`config.mk`:
```
export PLATFORM = asap7
export DESIGN_NAME = ext_int_ctrl
export DESIGN_NICKNAME = d
export VERILOG_FILES = /design/src/rtl/ext_int_ctrl.sv
export SDC_FILE = /design/constraint.sdc
export NUM_CORES = 1
export LEC_CHECK = 0
export ABC_AREA = 1
export BUFFER_PORTS_ARGS = -buffer_cell BUFx3_ASAP7_75t_R
export CAP_MARGIN = 10
export CORE_MARGIN = 1
export CORE_UTILIZATION = 56
export CORNER = WC
export CTS_CLUSTER_SIZE = 16
export DETAILED_ROUTE_END_ITERATION = 12
export PLACE_DENSITY_LB_ADDON = 0.08
export SYNTH_ARGS = -nofsm -noshare
export SYNTH_HDL_FRONTEND = slang
export SYNTH_SLANG_ARGS = --single-unit
```
`constraint.sdc`:
```
# times in ps, capacitances in fF
create_clock -name clk -period 980 [get_ports clk]
set_clock_uncertainty 10 [all_clocks]
set_input_delay 0 -clock clk [delete_from_list [all_inputs] [get_ports clk]]
set_output_delay 0 -clock clk [all_outputs]
set_load 5 [all_outputs]
```
`src/rtl/ext_int_ctrl.sv`:
```
// External-interrupt controller: gates device requests with MSR[EE], drains the
// pipeline, takes the interrupt (SRR0/SRR1 save, vector redirect) and executes rfi.
module ext_int_ctrl #(
  parameter int          NUM_IRQ  = 4,
  parameter logic [31:0] VEC_ADDR = 32'h0000_0500,
  parameter logic [9:0]  SRR0_NUM = 10'd26,
  parameter logic [9:0]  SRR1_NUM = 10'd27
) (
  input  logic               clk,
  input  logic               rst_n,
  input  logic [NUM_IRQ-1:0] irq_in,
  input  logic               EE,
  input  logic [0:31]        msr_rd,
  input  logic [0:31]        pc_cur,
  input  logic               safe,
  input  logic               rfi,
  input  logic               spr_wr,
  input  logic [9:0]         spr_addr,
  input  logic [0:31]        spr_wd,
  output logic               INT,
  output logic               msr_wr,
  output logic [0:31]        msr_wd,
  output logic               flush,
  output logic               npc_sel,
  output logic [0:31]        npc,
  output logic [0:31]        srr0,
  output logic [0:31]        srr1,
  output logic [2:0]         irq_id,
  output logic [NUM_IRQ-1:0] irq_ack
);

  localparam logic [1:0] S_IDLE  = 2'd0;
  localparam logic [1:0] S_DRAIN = 2'd1;
  localparam logic [1:0] S_TAKE  = 2'd2;
  localparam logic [1:0] S_RET   = 2'd3;

  logic [1:0]         state_q, state_d;
  logic [NUM_IRQ-1:0] irq_q, irq_d;
  logic [0:31]        srr0_q, srr0_d;
  logic [0:31]        srr1_q, srr1_d;
  logic [2:0]         id_r_q, id_r_d;
  logic [2:0]         irq_id_q, irq_id_d;
  logic [2:0]         win;
  logic               pending;

  assign pending = (|irq_q) & EE;

  // Lowest asserted index wins: scan from the top so the last hit is the lowest.
  always_comb begin
    win = 3'd0;
    for (int i = NUM_IRQ - 1; i >= 0; i--)
      if (irq_q[i]) win = 3'(i);
  end

  always_comb begin
    state_d  = state_q;
    irq_d    = irq_in;
    srr0_d   = srr0_q;
    srr1_d   = srr1_q;
    id_r_d   = id_r_q;
    irq_id_d = irq_id_q;

    if (spr_wr && (state_q == S_IDLE || state_q == S_DRAIN)) begin
      if (spr_addr == SRR0_NUM) srr0_d = spr_wd;
      if (spr_addr == SRR1_NUM) srr1_d = spr_wd;
    end

    case (state_q)
      S_IDLE: begin
        if (rfi) state_d = S_RET;
        else if (pending) begin
          state_d = S_DRAIN;
          id_r_d  = win;
        end
      end
      S_DRAIN: begin
        if (!pending) state_d = S_IDLE;
        else begin
          id_r_d = win;
          // The resume-point capture overrides a concurrent mtspr.
          if (safe) begin
            srr0_d  = pc_cur;
            srr1_d  = msr_rd;
            state_d = S_TAKE;
          end
        end
      end
      S_TAKE: begin
        irq_id_d = id_r_q;
        state_d  = S_IDLE;
      end
      default: state_d = S_IDLE;
    endcase
  end

  always_ff @(posedge clk) begin
    if (!rst_n) begin
      state_q  <= S_IDLE;
      irq_q    <= '0;
      srr0_q   <= '0;
      srr1_q   <= '0;
      id_r_q   <= '0;
      irq_id_q <= '0;
    end else begin
      state_q  <= state_d;
      irq_q    <= irq_d;
      srr0_q   <= srr0_d;
      srr1_q   <= srr1_d;
      id_r_q   <= id_r_d;
      irq_id_q <= irq_id_d;
    end
  end

  // Every output is a decode of registered state only.
  always_comb begin
    INT     = (state_q == S_TAKE);
    msr_wr  = (state_q == S_RET);
    msr_wd  = srr1_q;
    flush   = (state_q != S_IDLE);
    npc_sel = (state_q == S_TAKE) || (state_q == S_RET);
    npc     = '0;
    if (state_q == S_TAKE) npc = VEC_ADDR;
    else if (state_q == S_RET) npc = srr0_q;
    irq_ack = '0;
    for (int i = 0; i < NUM_IRQ; i++)
      irq_ack[i] = (state_q == S_TAKE) && (id_r_q == 3'(i));
  end

  assign srr0   = srr0_q;
  assign srr1   = srr1_q;
  assign irq_id = irq_id_q;

endmodule

```
Word-level counts from Yosys, hierarchy flattened
Cells that the tools add are included.

Mux-type cells: 24. Equality and inequality tests: 11. Bitwise logic cells: 1. Reductions and logical operators: 14.

Operators with widths (number): $mux 32 (12); $eq 10x5->1 const B (2); $mux 3 (5); $mux 2 (5); $eq 3x2->1 const B (2); $ne 3x3->1 const B (2); $pmux 3 s2 (1); $logic_and 1x1->1 (5); $eq 2x2->1 const B (2); $pmux 2 s2 (1); $reduce_and 2->1 (2); $reduce_bool 2->1 (2); $reduce_or 4->1 (1); $eq 3x1->1 const B (1); $logic_not 3->1 (1); $eq 2x1->1 const B (1); $logic_not 2->1 (1); $logic_or 1x1->1 (2); $ne 2x2->1 const B (1); $and 1x1->1 (1).

Output and inout bits: 139. Bits of input ports: 116. Register bits after elaboration: 76.

Depth between registers and ports, before layout
Gate-level depths: netlist of the first run.

Word-level depth: 7. Gate-level depth with buffers: 9. Mapped depth without buffers: 7.

Worst setup path before layout of the first run
OpenSTA, ideal clock, no wires.

Kind: reg-to-reg. Start: reg irq_q[0]. End: reg srr1_q (netlist bit msr_wd[11]). Stages on the path, launching flop included: 9. Clock period less this slack: 378.6 ps. Setup slack: 601.4 ps. Buffers on the path: 1. Arrival time: 338.8 ps. Library setup time: 29.9 ps. Path through: DFFHQNx1 -> NAND2x1 -> OAI21x1 -> NOR2x2 -> NAND2x2 -> INVx3 -> BUFx2 -> OAI21x1 -> AOI21x1.

Cells in the longest elaborated chain, start to end: 4.

Ends and longest elaborated chain: start, declared (RTL line 38) `logic [NUM_IRQ-1:0] irq_q, irq_d;`; start signal, assigned (RTL line 106) `irq_q <= irq_d;`; $reduce_or 4->1 (RTL line 46) `assign pending = (|irq_q) & EE;`; $and 1x1->1 (RTL line 46); $mux 32 (RTL line 77) `if (!pending) state_d = S_IDLE;`; $mux 32 (RTL line 68) `case (state_q)`; end signal, assigned (RTL line 108) `srr1_q <= srr1_d;`; end, declared (RTL line 40) `logic [0:31] srr1_q, srr1_d;`.

No other way between the ends. A chain may end at the register's enable or synchronous reset.

Worst setup path after layout of the first run
Start: reg state_q[1]. End: reg srr1_q (netlist bit msr_wd[7]).

Cells in the longest elaborated chain, start to end: 7.

Ends and longest elaborated chain: start, declared (RTL line 37) `logic [1:0] state_q, state_d;`; start signal, assigned (RTL line 105) `state_q <= state_d;`; $eq 2x1->1 or $logic_not 2->1 (tied branches) (RTL line 63, 68); $logic_or 1x1->1 (RTL line 63) `if (spr_wr && (state_q == S_IDLE || state_q == S_DRAIN)) begin`; $logic_and 1x1->1 (RTL line 63); $mux 32 (RTL line 63); $mux 32 (RTL line 81) `if (safe) begin`; $mux 32 (RTL line 77); $mux 32 * (RTL line 68).

Every way passes the cells marked *; elsewhere a longest branch is shown, timed or not.

==> metrics.csv, run 1 <==
metric;value;unit
Reg power frac;38.3;%
GP Congestion;0.564;
CP max FO;64;
fin area;134;sq um
Peak VDD IR;701;uV
Clock Tree Root;BUFx4;
antenna diode count;0;
max-capacitance violation count;0;
post-synth cell types;25;
Reg2Reg Depth;8;
Routed M2 length;832;um
syn avg cell area;0.122;sq um
core area;162;sq um
DRC violations left;0;
RSZ-0062 raised after global routing;false;
Syn. warnings;1;
post-synthesis register bit count;74;
mapped cell area;92.2;sq um
Crit Path Class;flop to flop;
worst reg2reg endpoint;msr_wd[7]$_SDFF_PN0_;
Post-synth ARST share;0;%
full die area;220;sq um
CP endpoint kind;flop;
leading register cell type out of synthesis;DFFHQNx1;
worst endpoint required time;1060;ps
via count;8452;
final worst path period share;76.3;%
Nets;1373;
Int Power;0.131;mW
vias in the first global route;7881;
placed insts;1019;
Power Density;1510;mW/mm^2
WL M4;250;um
Die Width;14.8;um
Final WS setup;232;ps
setup_tns;0;ps
min cycle time layout;748;ps
share of layout cells above drive strength 1;51.3;%
Slew Limit Headroom;4.08;%
H-tree levels;3;
WL/cell;1.83;um
Layout Cells excl Fill;1356;
Syn Inst Count;753;
HP Class;input port to flop;
Clock Tree Buf Depth;2;
I/O Buffers;253;
CP Launch Point;state_q[1]$_SDFFE_PN0P_;
Fillers;722;
Initial Util;56.8;%
drt pass-1 iters;6;
Sink Count;74;
Avg Vias per Cell;6.23;
internal reg-to-reg setup slack;232;ps
post-CTS setup buffers;0;
largest net degree at the start of global routing;65;
Final Max Slew Viols;0;
Sw Share;34.6;%
Routed WL;2480;um
Reg-to-Reg Start;state_q[1]$_SDFFE_PN0P_;
CTS Buf Count;9;
area grow syn2layout;45.9;%
Synthesized Nets;869;
Pwr Total;0.203;mW
fmax;1340;MHz
CP arrival;828;ps
placed cell area;109;sq um
CTS tree;built;
sequential fraction of the synthesis area;23.4;%
hpwl dp;1570;um
fin util;82.8;%
final setup vio count;0;
number of top-level pins;255;
global route overflow;0;
status;complete, no violations;
# resized after CTS;0;
Worst-Margin Slew;307;ps
combinational share of power;39.3;%
first-pass GRT wire length;3720;um
dpl ws;320;ps
Skew-Pair Late Insertion Delay;93;ps
clock-pin slew of the registers on the worst-case setup and hold paths;37;ps
WHS;2.85;ps
Final Hold Viols;0;
Worst setup endpoint;msr_wd[7]$_SDFF_PN0_;
Pleak;1900;nW
num rows;47;
routed wl M3;1260;um
Iter 0 DRT Violations;146;
net switching power;0.0704;mW
CTS Hold Bufs;212;
Die Span Y;14.8;um
clock network power share;22.4;%
GR Util All Layers;12.7;%
crit path launch type;flop;
antenna viol nets, final;0;
## layout make-up
cell class / count / area (sq um) / share of cell area [%]
Clock buffer: 12 / 1.31 / 0.976
Clock inverter: 4 / 0.292 / 0.217
Inverter: 182 / 8.09 / 6.02
Multi-Input combinational cell: 403 / 53.9 / 40.1
Sequential cell: 74 / 21.6 / 16.0
Tap cell: 94 / 2.74 / 2.04
Tie cell: 1 / 0.0437 / 0.0325
Timing Repair Buffer: 586 / 46.5 / 34.6
## cell families (layout without fill, tap and decap cells)
logic type / count (synthesis) / count (layout) / share of synthesized area (%)
other: 1 / 1 / 0.0474
AO/OA/AOI/OAI: 140 / 140 / 17.6
buffers and inverters: 275 / 784 / 18.1
AND/OR/NAND/NOR: 263 / 263 / 40.9
flip-flops: 74 / 74 / 23.4
## placed cells by master (no fill, tap or decap)
cell	n
BUFx2	328
BUFx3	257
INVx1	178
NAND3x1	131
DFFHQNx1	74
NOR3x1	68
OAI21x1	67
AOI21x1	66
AND2x2	36
NAND2x1	12
BUFx4	10
NOR2x1	9
AO21x1	4
INVx3	4
AND3x1	3
NAND2x2	2
INVx2	2
OA211x2	2
NOR2x2	1
INVx5	1
INVx4	1
OR3x1	1
OA21x2	1
TIELOx1	1
BUFx10	1
BUFx4f	1
BUFx5	1
## worst min-delay path by stage
stage               start                   to  slack [ps]  cells past startpoint
3_3_place_gp    irq_in[3]  irq_q[3]$_SDFF_PN0_          23                      2
6_report       spr_wd[25]  srr0[25]$_SDFF_PN0_           3                      6
2_1_floorplan   irq_in[0]  irq_q[0]$_SDFF_PN0_        -0.4                      1
3_5_place_dp    irq_in[3]  irq_q[3]$_SDFF_PN0_          23                      2
4_1_cts        pc_cur[20]  srr0[20]$_SDFF_PN0_         -53                      5
5_1_grt        spr_wd[25]  srr0[25]$_SDFF_PN0_           1                      6
## power groups by stage
stage               Clock, mW  Combinational, mW  Sequential (mW)
floorplan                   0             0.0469           0.0804
global placement            0             0.0624           0.0807
detailed placement          0             0.0628           0.0808
CTS                    0.0456             0.0736           0.0779
global route           0.0480             0.0829           0.0780
finish                 0.0455             0.0800           0.0779
## cell usage after synthesis (2+ instances only)
cell      number  area [sq um]
AND2x2        36          3.15
OA211x2        2         0.233
NOR2x1         9         0.787
AOI21x1       66          7.70
BUFx6f         7          1.02
NOR3x1        68          10.9
OAI21x1       67          7.81
AND3x1         3         0.262
NAND2x1       12          1.05
BUFx2         67          4.88
BUFx12f        6          1.57
NAND2x2        2         0.292
BUFx3         11         0.962
INVx2          2         0.117
DFFHQNx1      74          21.6
INVx1        179          7.83
AO21x1         4         0.350
NAND3x1      131          21.0
## sequential cells by signal (all words and copies together) (netlist names)
register,flops
msr_wd,32
srr0,32
irq_q,4
id_r_q,2
irq_id,2
state_q,2
## routing by layer
layer | track usage [%] | up-vias | share of wire, %
M6 | 0 | 0 | 0
M3 | 26.3 | 546 | 51
M1 | - | 3338 | -
M5 | 5.04 | 0 | 5.4
M7 | 0 | - | 0
M4 | 4.28 | 153 | 10
M2 | 26.2 | 4415 | 34
## worst max-delay path, stage by stage (launching register included)
cell and delay [ps]:
DFFHQNx1 125, NAND2x1 56, NOR2x2 75, NAND2x2 140, INVx5 143, OAI21x1 51
BUFx2 43, AOI21x1 14, BUFx2 39
Power figures use the tool's default switching activity.
==> run 2, diff against run 1 <==
--- a/config.mk
+++ b/config.mk
@@ -9,7 +9,7 @@
 export BUFFER_PORTS_ARGS = -buffer_cell BUFx3_ASAP7_75t_R
 export CAP_MARGIN = 10
 export CORE_MARGIN = 1
-export CORE_UTILIZATION = 56
+export CORE_UTILIZATION = 47
 export CORNER = WC
 export CTS_CLUSTER_SIZE = 16
 export DETAILED_ROUTE_END_ITERATION = 12
==> constraint.sdc (replaced) <==
# times in ps, capacitances in fF
create_clock -name clk -period 671 [get_ports clk]
set_clock_uncertainty 10 [all_clocks]
set_input_delay 0 -clock clk [delete_from_list [all_inputs] [get_ports clk]]
set_output_delay 0 -clock clk [all_outputs]
set_load 5 [all_outputs]
==> metrics.csv, run 2 (synthesized netlist as in run 1, its figures left out) <==
metric;value;unit;change
Clock Tree Root;BUFx4;;
Worst-Margin Slew;309;ps;+2.18 ps
full die area;256;sq um;+16%
WL/cell;1.75;um;-4.5%
CTS Buf Count;9;;unchanged
antenna viol nets, final;0;;unchanged
Final Hold Viols;0;;unchanged
drt pass-1 iters;6;;unchanged
final worst path period share;86.5;%;+10 points
clock-pin slew of the registers on the worst-case setup and hold paths;39;ps;+2 ps
Avg Vias per Cell;5.91;;-5.1%
CP max FO;65;;+1.6%
status;complete, no violations;;
share of layout cells above drive strength 1;51.8;%;+0.42 points
H-tree levels;3;;unchanged
M2 usage in global routing;24.0;%;-2.1 points
area grow syn2layout;48.1;%;
max-capacitance violation count;0;;unchanged
number of top-level pins;255;;unchanged
# resized after CTS;0;;unchanged
worst endpoint required time;736;ps;-324 ps
Slew Limit Headroom;3.40;%;-0.68 points
GP Congestion;0.545;;-3.3%
fin area;137;sq um;+1.6%
HP Class;input port to flop;;
CTS tree;built;;
post-CTS setup buffers;0;;unchanged
min cycle time layout;581;ps;-168 ps
most frequent cells in the layout;BUFx2 (337), BUFx3 (255), INVx1 (178);;
fin util;71.2;%;-12 points
GR Util All Layers;11.1;%;-1.7 points
crit path launch type;flop;;
largest net degree at the start of global routing;66;;+1.5%
Fillers;1005;;+39%
RSZ-0062 raised after global routing;false;;
dpl ws;191;ps;-130 ps
Die Width;16.0;um;+7.9%
Die Span Y;16.0;um;+7.9%
DRC violations left;0;;unchanged
cell family with most CP delay;buffers and inverters;;
internal reg-to-reg setup slack;90;ps;-141 ps
GR Util M4;3.60;%;-0.68 points
CP most frequent cell;BUFx2;;
antenna diode count;0;;unchanged
Iter 0 DRT Violations;75;;-49%
final setup vio count;0;;unchanged
Clock Tree Buf Depth;2;;unchanged
first-pass GRT wire length;3720;um;about the same
num rows;51;;+8.5%
via count;8133;;-3.8%
Peak VDD IR;1140;uV;+63%
Routed WL;2400;um;-3.1%
hpwl dp;1580;um;+0.78%
max incr delay on CP;125;ps;-18 ps
Power Density;2340;mW/mm^2;+55%
placed cell area;110;sq um;+0.49%
CP endpoint kind;flop;;
global route overflow;0;;unchanged
Nets;1384;;+0.80%
Crit Path Class;flop to flop;;
most common cell after layout, fill and taps aside;BUFx2;;
I/O Buffers;253;;unchanged
Pleak;1940;nW;+2.3%
crit path cell chain;NAND2x1 -> NOR2x2 -> BUFx6f -> NAND3x1 -> BUFx2 -> OAI21x1 -> BUFx2 -> AOI21x1 -> BUFx2;;
WHS;15.7;ps;+12.8 ps
critical path's slowest cell;DFFHQNx1;;
CTS Hold Bufs;213;;+0.47%
fmax;1720;MHz;+29%
WP buf/inv;4;;+1
Sink Count;74;;unchanged
setup_tns;0;ps;unchanged
Final Max Slew Viols;0;;unchanged
core area;192;sq um;+18%
vias in the first global route;7844;;-0.47%
Initial Util;48.1;%;-8.7 points
GR peak layer;M2;;
CP arrival;645;ps;-183 ps
M3 Usage GRT;22.1;%;-4.2 points
Final WS setup;90.4;ps;-141 ps
Skew-Pair Late Insertion Delay;93;ps;about the same
## run 2: cell types whose count changed in the layout (fill, tap and decap cells not counted)
cell	change
BUFx3	-2
BUFx2	+9
BUFx6f	+4
INVx2	-2
INVx3	-1
BUFx4	-1
BUFx24	+2
BUFx4f	+2
## run 2: report_power, final
group	switching [mW]	total [mW]	internal, mW	leakage [nW]
registers	0.00236	0.114	0.111	192
clock network	0.0378	0.0908	0.0529	44.7
logic	0.0623	0.116	0.0518	1700
total	0.103	0.320	0.216	1940
## run 2: tightest hold or removal path, cell delays in order
cell and delay, ps:
BUFx3 21, INVx1 19, NOR3x1 24, OAI21x1 17
BUFx2 24, AOI21x1 11, BUFx2 27
## run 2: final timing paths
kind / startpoint / to / depth (start not counted)
hold reg to reg: irq_id[0]$_SDFFE_PN0P_ / irq_id[0]$_SDFFE_PN0P_ / 2
setup / recovery: state_q[1]$_SDFFE_PN0P_ / srr0[17]$_SDFF_PN0_ / 9
hold / removal: spr_wd[16] / msr_wd[16]$_SDFF_PN0_ / 7
setup reg to reg: state_q[1]$_SDFFE_PN0P_ / srr0[17]$_SDFF_PN0_ / 9
## run 2: through the flow
step	total power, mW	cells
3_3_place_gp	0.209	1027
2_1_floorplan	0.185	753
3_5_place_dp	0.209	1027
5_1_grt	0.329	1375
4_1_cts	0.312	1256
6_report	0.320	1375
## run 2: cell type report
class / count / area [sq um] / share of cell area, %
flip-flops and latches: 74 / 21.6 / 15.8
well taps: 102 / 2.97 / 2.18
tie cells: 1 / 0.0437 / 0.0320
repair buffers: 597 / 47.6 / 34.9
clock inverters: 1 / 0.0729 / 0.0534
multi-input cells: 403 / 53.9 / 39.4
clock buffers: 15 / 2.30 / 1.69
inverters: 182 / 8.12 / 5.95
## run 2: layer usage
| metal | wire length [um] | vias to the layer above | part of all wire [%] |
|---|---|---|---|
| M2 | 916 | 4171 | 38 |
| M6 | 0 | 0 | 0 |
| M4 | 197 | 140 | 8.2 |
| M1 | - | 3360 | - |
| M5 | 126 | 0 | 5.2 |
| M3 | 1160 | 462 | 48 |
| M7 | 0 | - | 0 |
==> run 3, diff against run 2 <==
--- a/config.mk
+++ b/config.mk
@@ -6,7 +6,7 @@
 export NUM_CORES = 1
 export LEC_CHECK = 0
 export ABC_AREA = 1
-export BUFFER_PORTS_ARGS = -buffer_cell BUFx3_ASAP7_75t_R
+export BUFFER_PORTS_ARGS = -buffer_cell BUFx2_ASAP7_75t_R
 export CAP_MARGIN = 10
 export CORE_MARGIN = 1
 export CORE_UTILIZATION = 47
==> metrics.csv, run 3 (synthesized netlist as in run 1, its figures left out) <==
metric;value;unit;change
status;complete, no violations;;
hold path cells;5;;-2
Die Width;16.0;um;unchanged
I/O Buffers;253;;unchanged
combinational share of power;34.7;%;-1.5 points
Final Hold Viols;0;;unchanged
Final Max Slew Viols;0;;unchanged
Crit Path Class;flop to flop;;
CTS Buf Count;9;;unchanged
via count;8260;;+1.6%
most frequent cells in the layout;BUFx2 (593), INVx1 (178), NAND3x1 (131);;
WHS;17.7;ps;+2.00 ps
Clock Tree Root;BUFx4;;
Die Span Y;16.0;um;unchanged
final worst path period share;83.6;%;-3.0 points
GP Congestion;0.553;;+1.5%
most common cell after layout, fill and taps aside;BUFx2;;
CTS tree;built;;
Worst Hold Launch;rst_n;;
GR Util All Layers;11.1;%;+0.065 points
Nets;1390;;+0.43%
share of layout cells above drive strength 1;52.0;%;+0.19 points
Reg2Reg Depth;9;;unchanged
crit path launch type;flop;;
DRC violations left;0;;unchanged
WL/cell;1.75;um;+0.30%
min cycle time layout;561;ps;-19.9 ps
Int Power;0.212;mW;-1.9%
hpwl dp;1590;um;+0.49%
Routed WL;2420;um;+0.67%
Min-Delay Endpoint;irq_q[3]$_SDFF_PN0_;;
CP endpoint kind;flop;;
Peak VDD IR;1230;uV;+7.9%
clock-pin slew of the registers on the worst-case setup and hold paths;37;ps;about the same
Sink Count;74;;unchanged
full die area;256;sq um;unchanged
setup_tns;0;ps;unchanged
first-pass GRT wire length;3750;um;+0.75%
vias in the first global route;7791;;-0.68%
Reg-to-Reg Start;state_q[1]$_SDFFE_PN0P_;;
HP Class;input port to flop;;
CP max FO;46;;-29%
final setup vio count;0;;unchanged
number of top-level pins;255;;unchanged
Worst-Margin Slew;295;ps;-13.8 ps
antenna diode count;0;;unchanged
antenna viol nets, final;0;;unchanged
largest net degree at the start of global routing;65;;-1.5%
area grow syn2layout;44.7;%;
core area;192;sq um;unchanged
Clock Tree Buf Depth;2;;unchanged
global route overflow;0;;unchanged
Sw Share;32.4;%;+0.38 points
worst reg2reg endpoint;msr_wd[19]$_SDFF_PN0_;;
internal reg-to-reg setup slack;110;ps;+20 ps
drt pass-1 iters;4;;-2
max-capacitance violation count;0;;unchanged
Avg Vias per Cell;5.99;;+1.2%
Iter 0 DRT Violations;94;;+25%
Pwr Total;0.316;mW;-1.5%
fin area;133;sq um;-2.3%
Pleak;1760;nW;-9.2%
num rows;51;;unchanged
fmax;1780;MHz;+3.6%
placed cell area;106;sq um;-3.2%
Slew Limit Headroom;7.70;%;+4.3 points
net switching power;0.102;mW;-0.30%
CP arrival;626;ps;-20 ps
RSZ-0062 raised after global routing;false;;
Skew-Pair Late Insertion Delay;94;ps;about the same
H-tree levels;3;;unchanged
clock network power share;29.3;%;+0.9 points
Reg power frac;36.0;%;+0.5 points
# resized after CTS;0;;unchanged
Initial Util;48.1;%;unchanged
Power Density;2360;mW/mm^2;+0.89%
worst endpoint required time;736;ps;about the same
-- run 3: cell types whose count changed in the layout (fill, tap and decap cells not counted) --
cell    previous run  this run
BUFx2            337       593
BUFx3            255         2
BUFx5              1         4
BUFx10             1         2
BUFx4f             3         2
BUFx6f             4         3
-- run 3: area by class of cell --
type                    instances  area [sq um]
clock inverters                 1        0.0729
multi-input cells             403          53.9
tie cells                       1        0.0437
fillers                      1055          58.4
inverters                     182          8.12
repair buffers                603          44.4
clock buffers                  14          2.32
flip-flops and latches         74          21.6
well taps                     102          2.97
-- run 3: through the flow --
| stage | util, % | setup WS [ps] | instances |
|---|---|---|---|
| 2_1_floorplan | - | 292 | 753 |
| 3_3_place_gp | 55.5 | 202 | 1028 |
| 3_5_place_dp | 55.5 | 193 | 1028 |
| 4_1_cts | 64.7 | 122 | 1253 |
| 5_1_grt | 69.5 | 88.2 | 1380 |
| 6_report | 69.5 | 110 | 1380 |
-- run 3: worst max path at each step --
stage	start	endpoint	slack [ps]	cells past startpoint
final	state_q[1]$_SDFFE_PN0P_	msr_wd[19]$_SDFF_PN0_	110	9
after CTS	state_q[1]$_SDFFE_PN0P_	msr_wd[18]$_SDFF_PN0_	122	9
after detailed placement	state_q[1]$_SDFFE_PN0P_	msr_wd[13]$_SDFF_PN0_	193	6
after global placement	state_q[1]$_SDFFE_PN0P_	msr_wd[15]$_SDFF_PN0_	202	6
after global routing	state_q[1]$_SDFFE_PN0P_	msr_wd[18]$_SDFF_PN0_	88	9
after floorplan	irq_q[0]$_SDFF_PN0_	msr_wd[11]$_SDFF_PN0_	292	8
-- run 3: power groups by stage --
stage | logic (mW) | clock network, mW | registers [mW]
after floorplan | 0.0681 | 0 | 0.117
after global placement | 0.0849 | 0 | 0.118
after detailed placement | 0.0853 | 0 | 0.118
after CTS | 0.100 | 0.0928 | 0.114
after global routing | 0.114 | 0.0967 | 0.114
final | 0.109 | 0.0925 | 0.114
-- run 3: repair_timing --
item / in CTS / in global routing
hold endpoints to repair: 74 / 33
endpoints found under the setup margin: 0 / 0
hold buffers: 210 / 127
setup buffers: 0 / 0
-- run 3: worst max-delay path, cell delays in order (launching register included) --
cell,delay (ps)
DFFHQNx1,124
NAND2x1,56
NOR2x2,35
BUFx5,90
NAND3x1,47
BUFx2,39
OAI21x1,15
BUFx2,42
AOI21x1,16
BUFx2,37
-- run 3: metal layers --
layer	GRT usage (%)	wire length, um	vias up
M4	3.63	209	162
M1	-	-	3371
M2	24.3	914	4235
M6	0	0	0
M3	22.2	1170	492
M5	3.97	130	0
M7	0	0	-
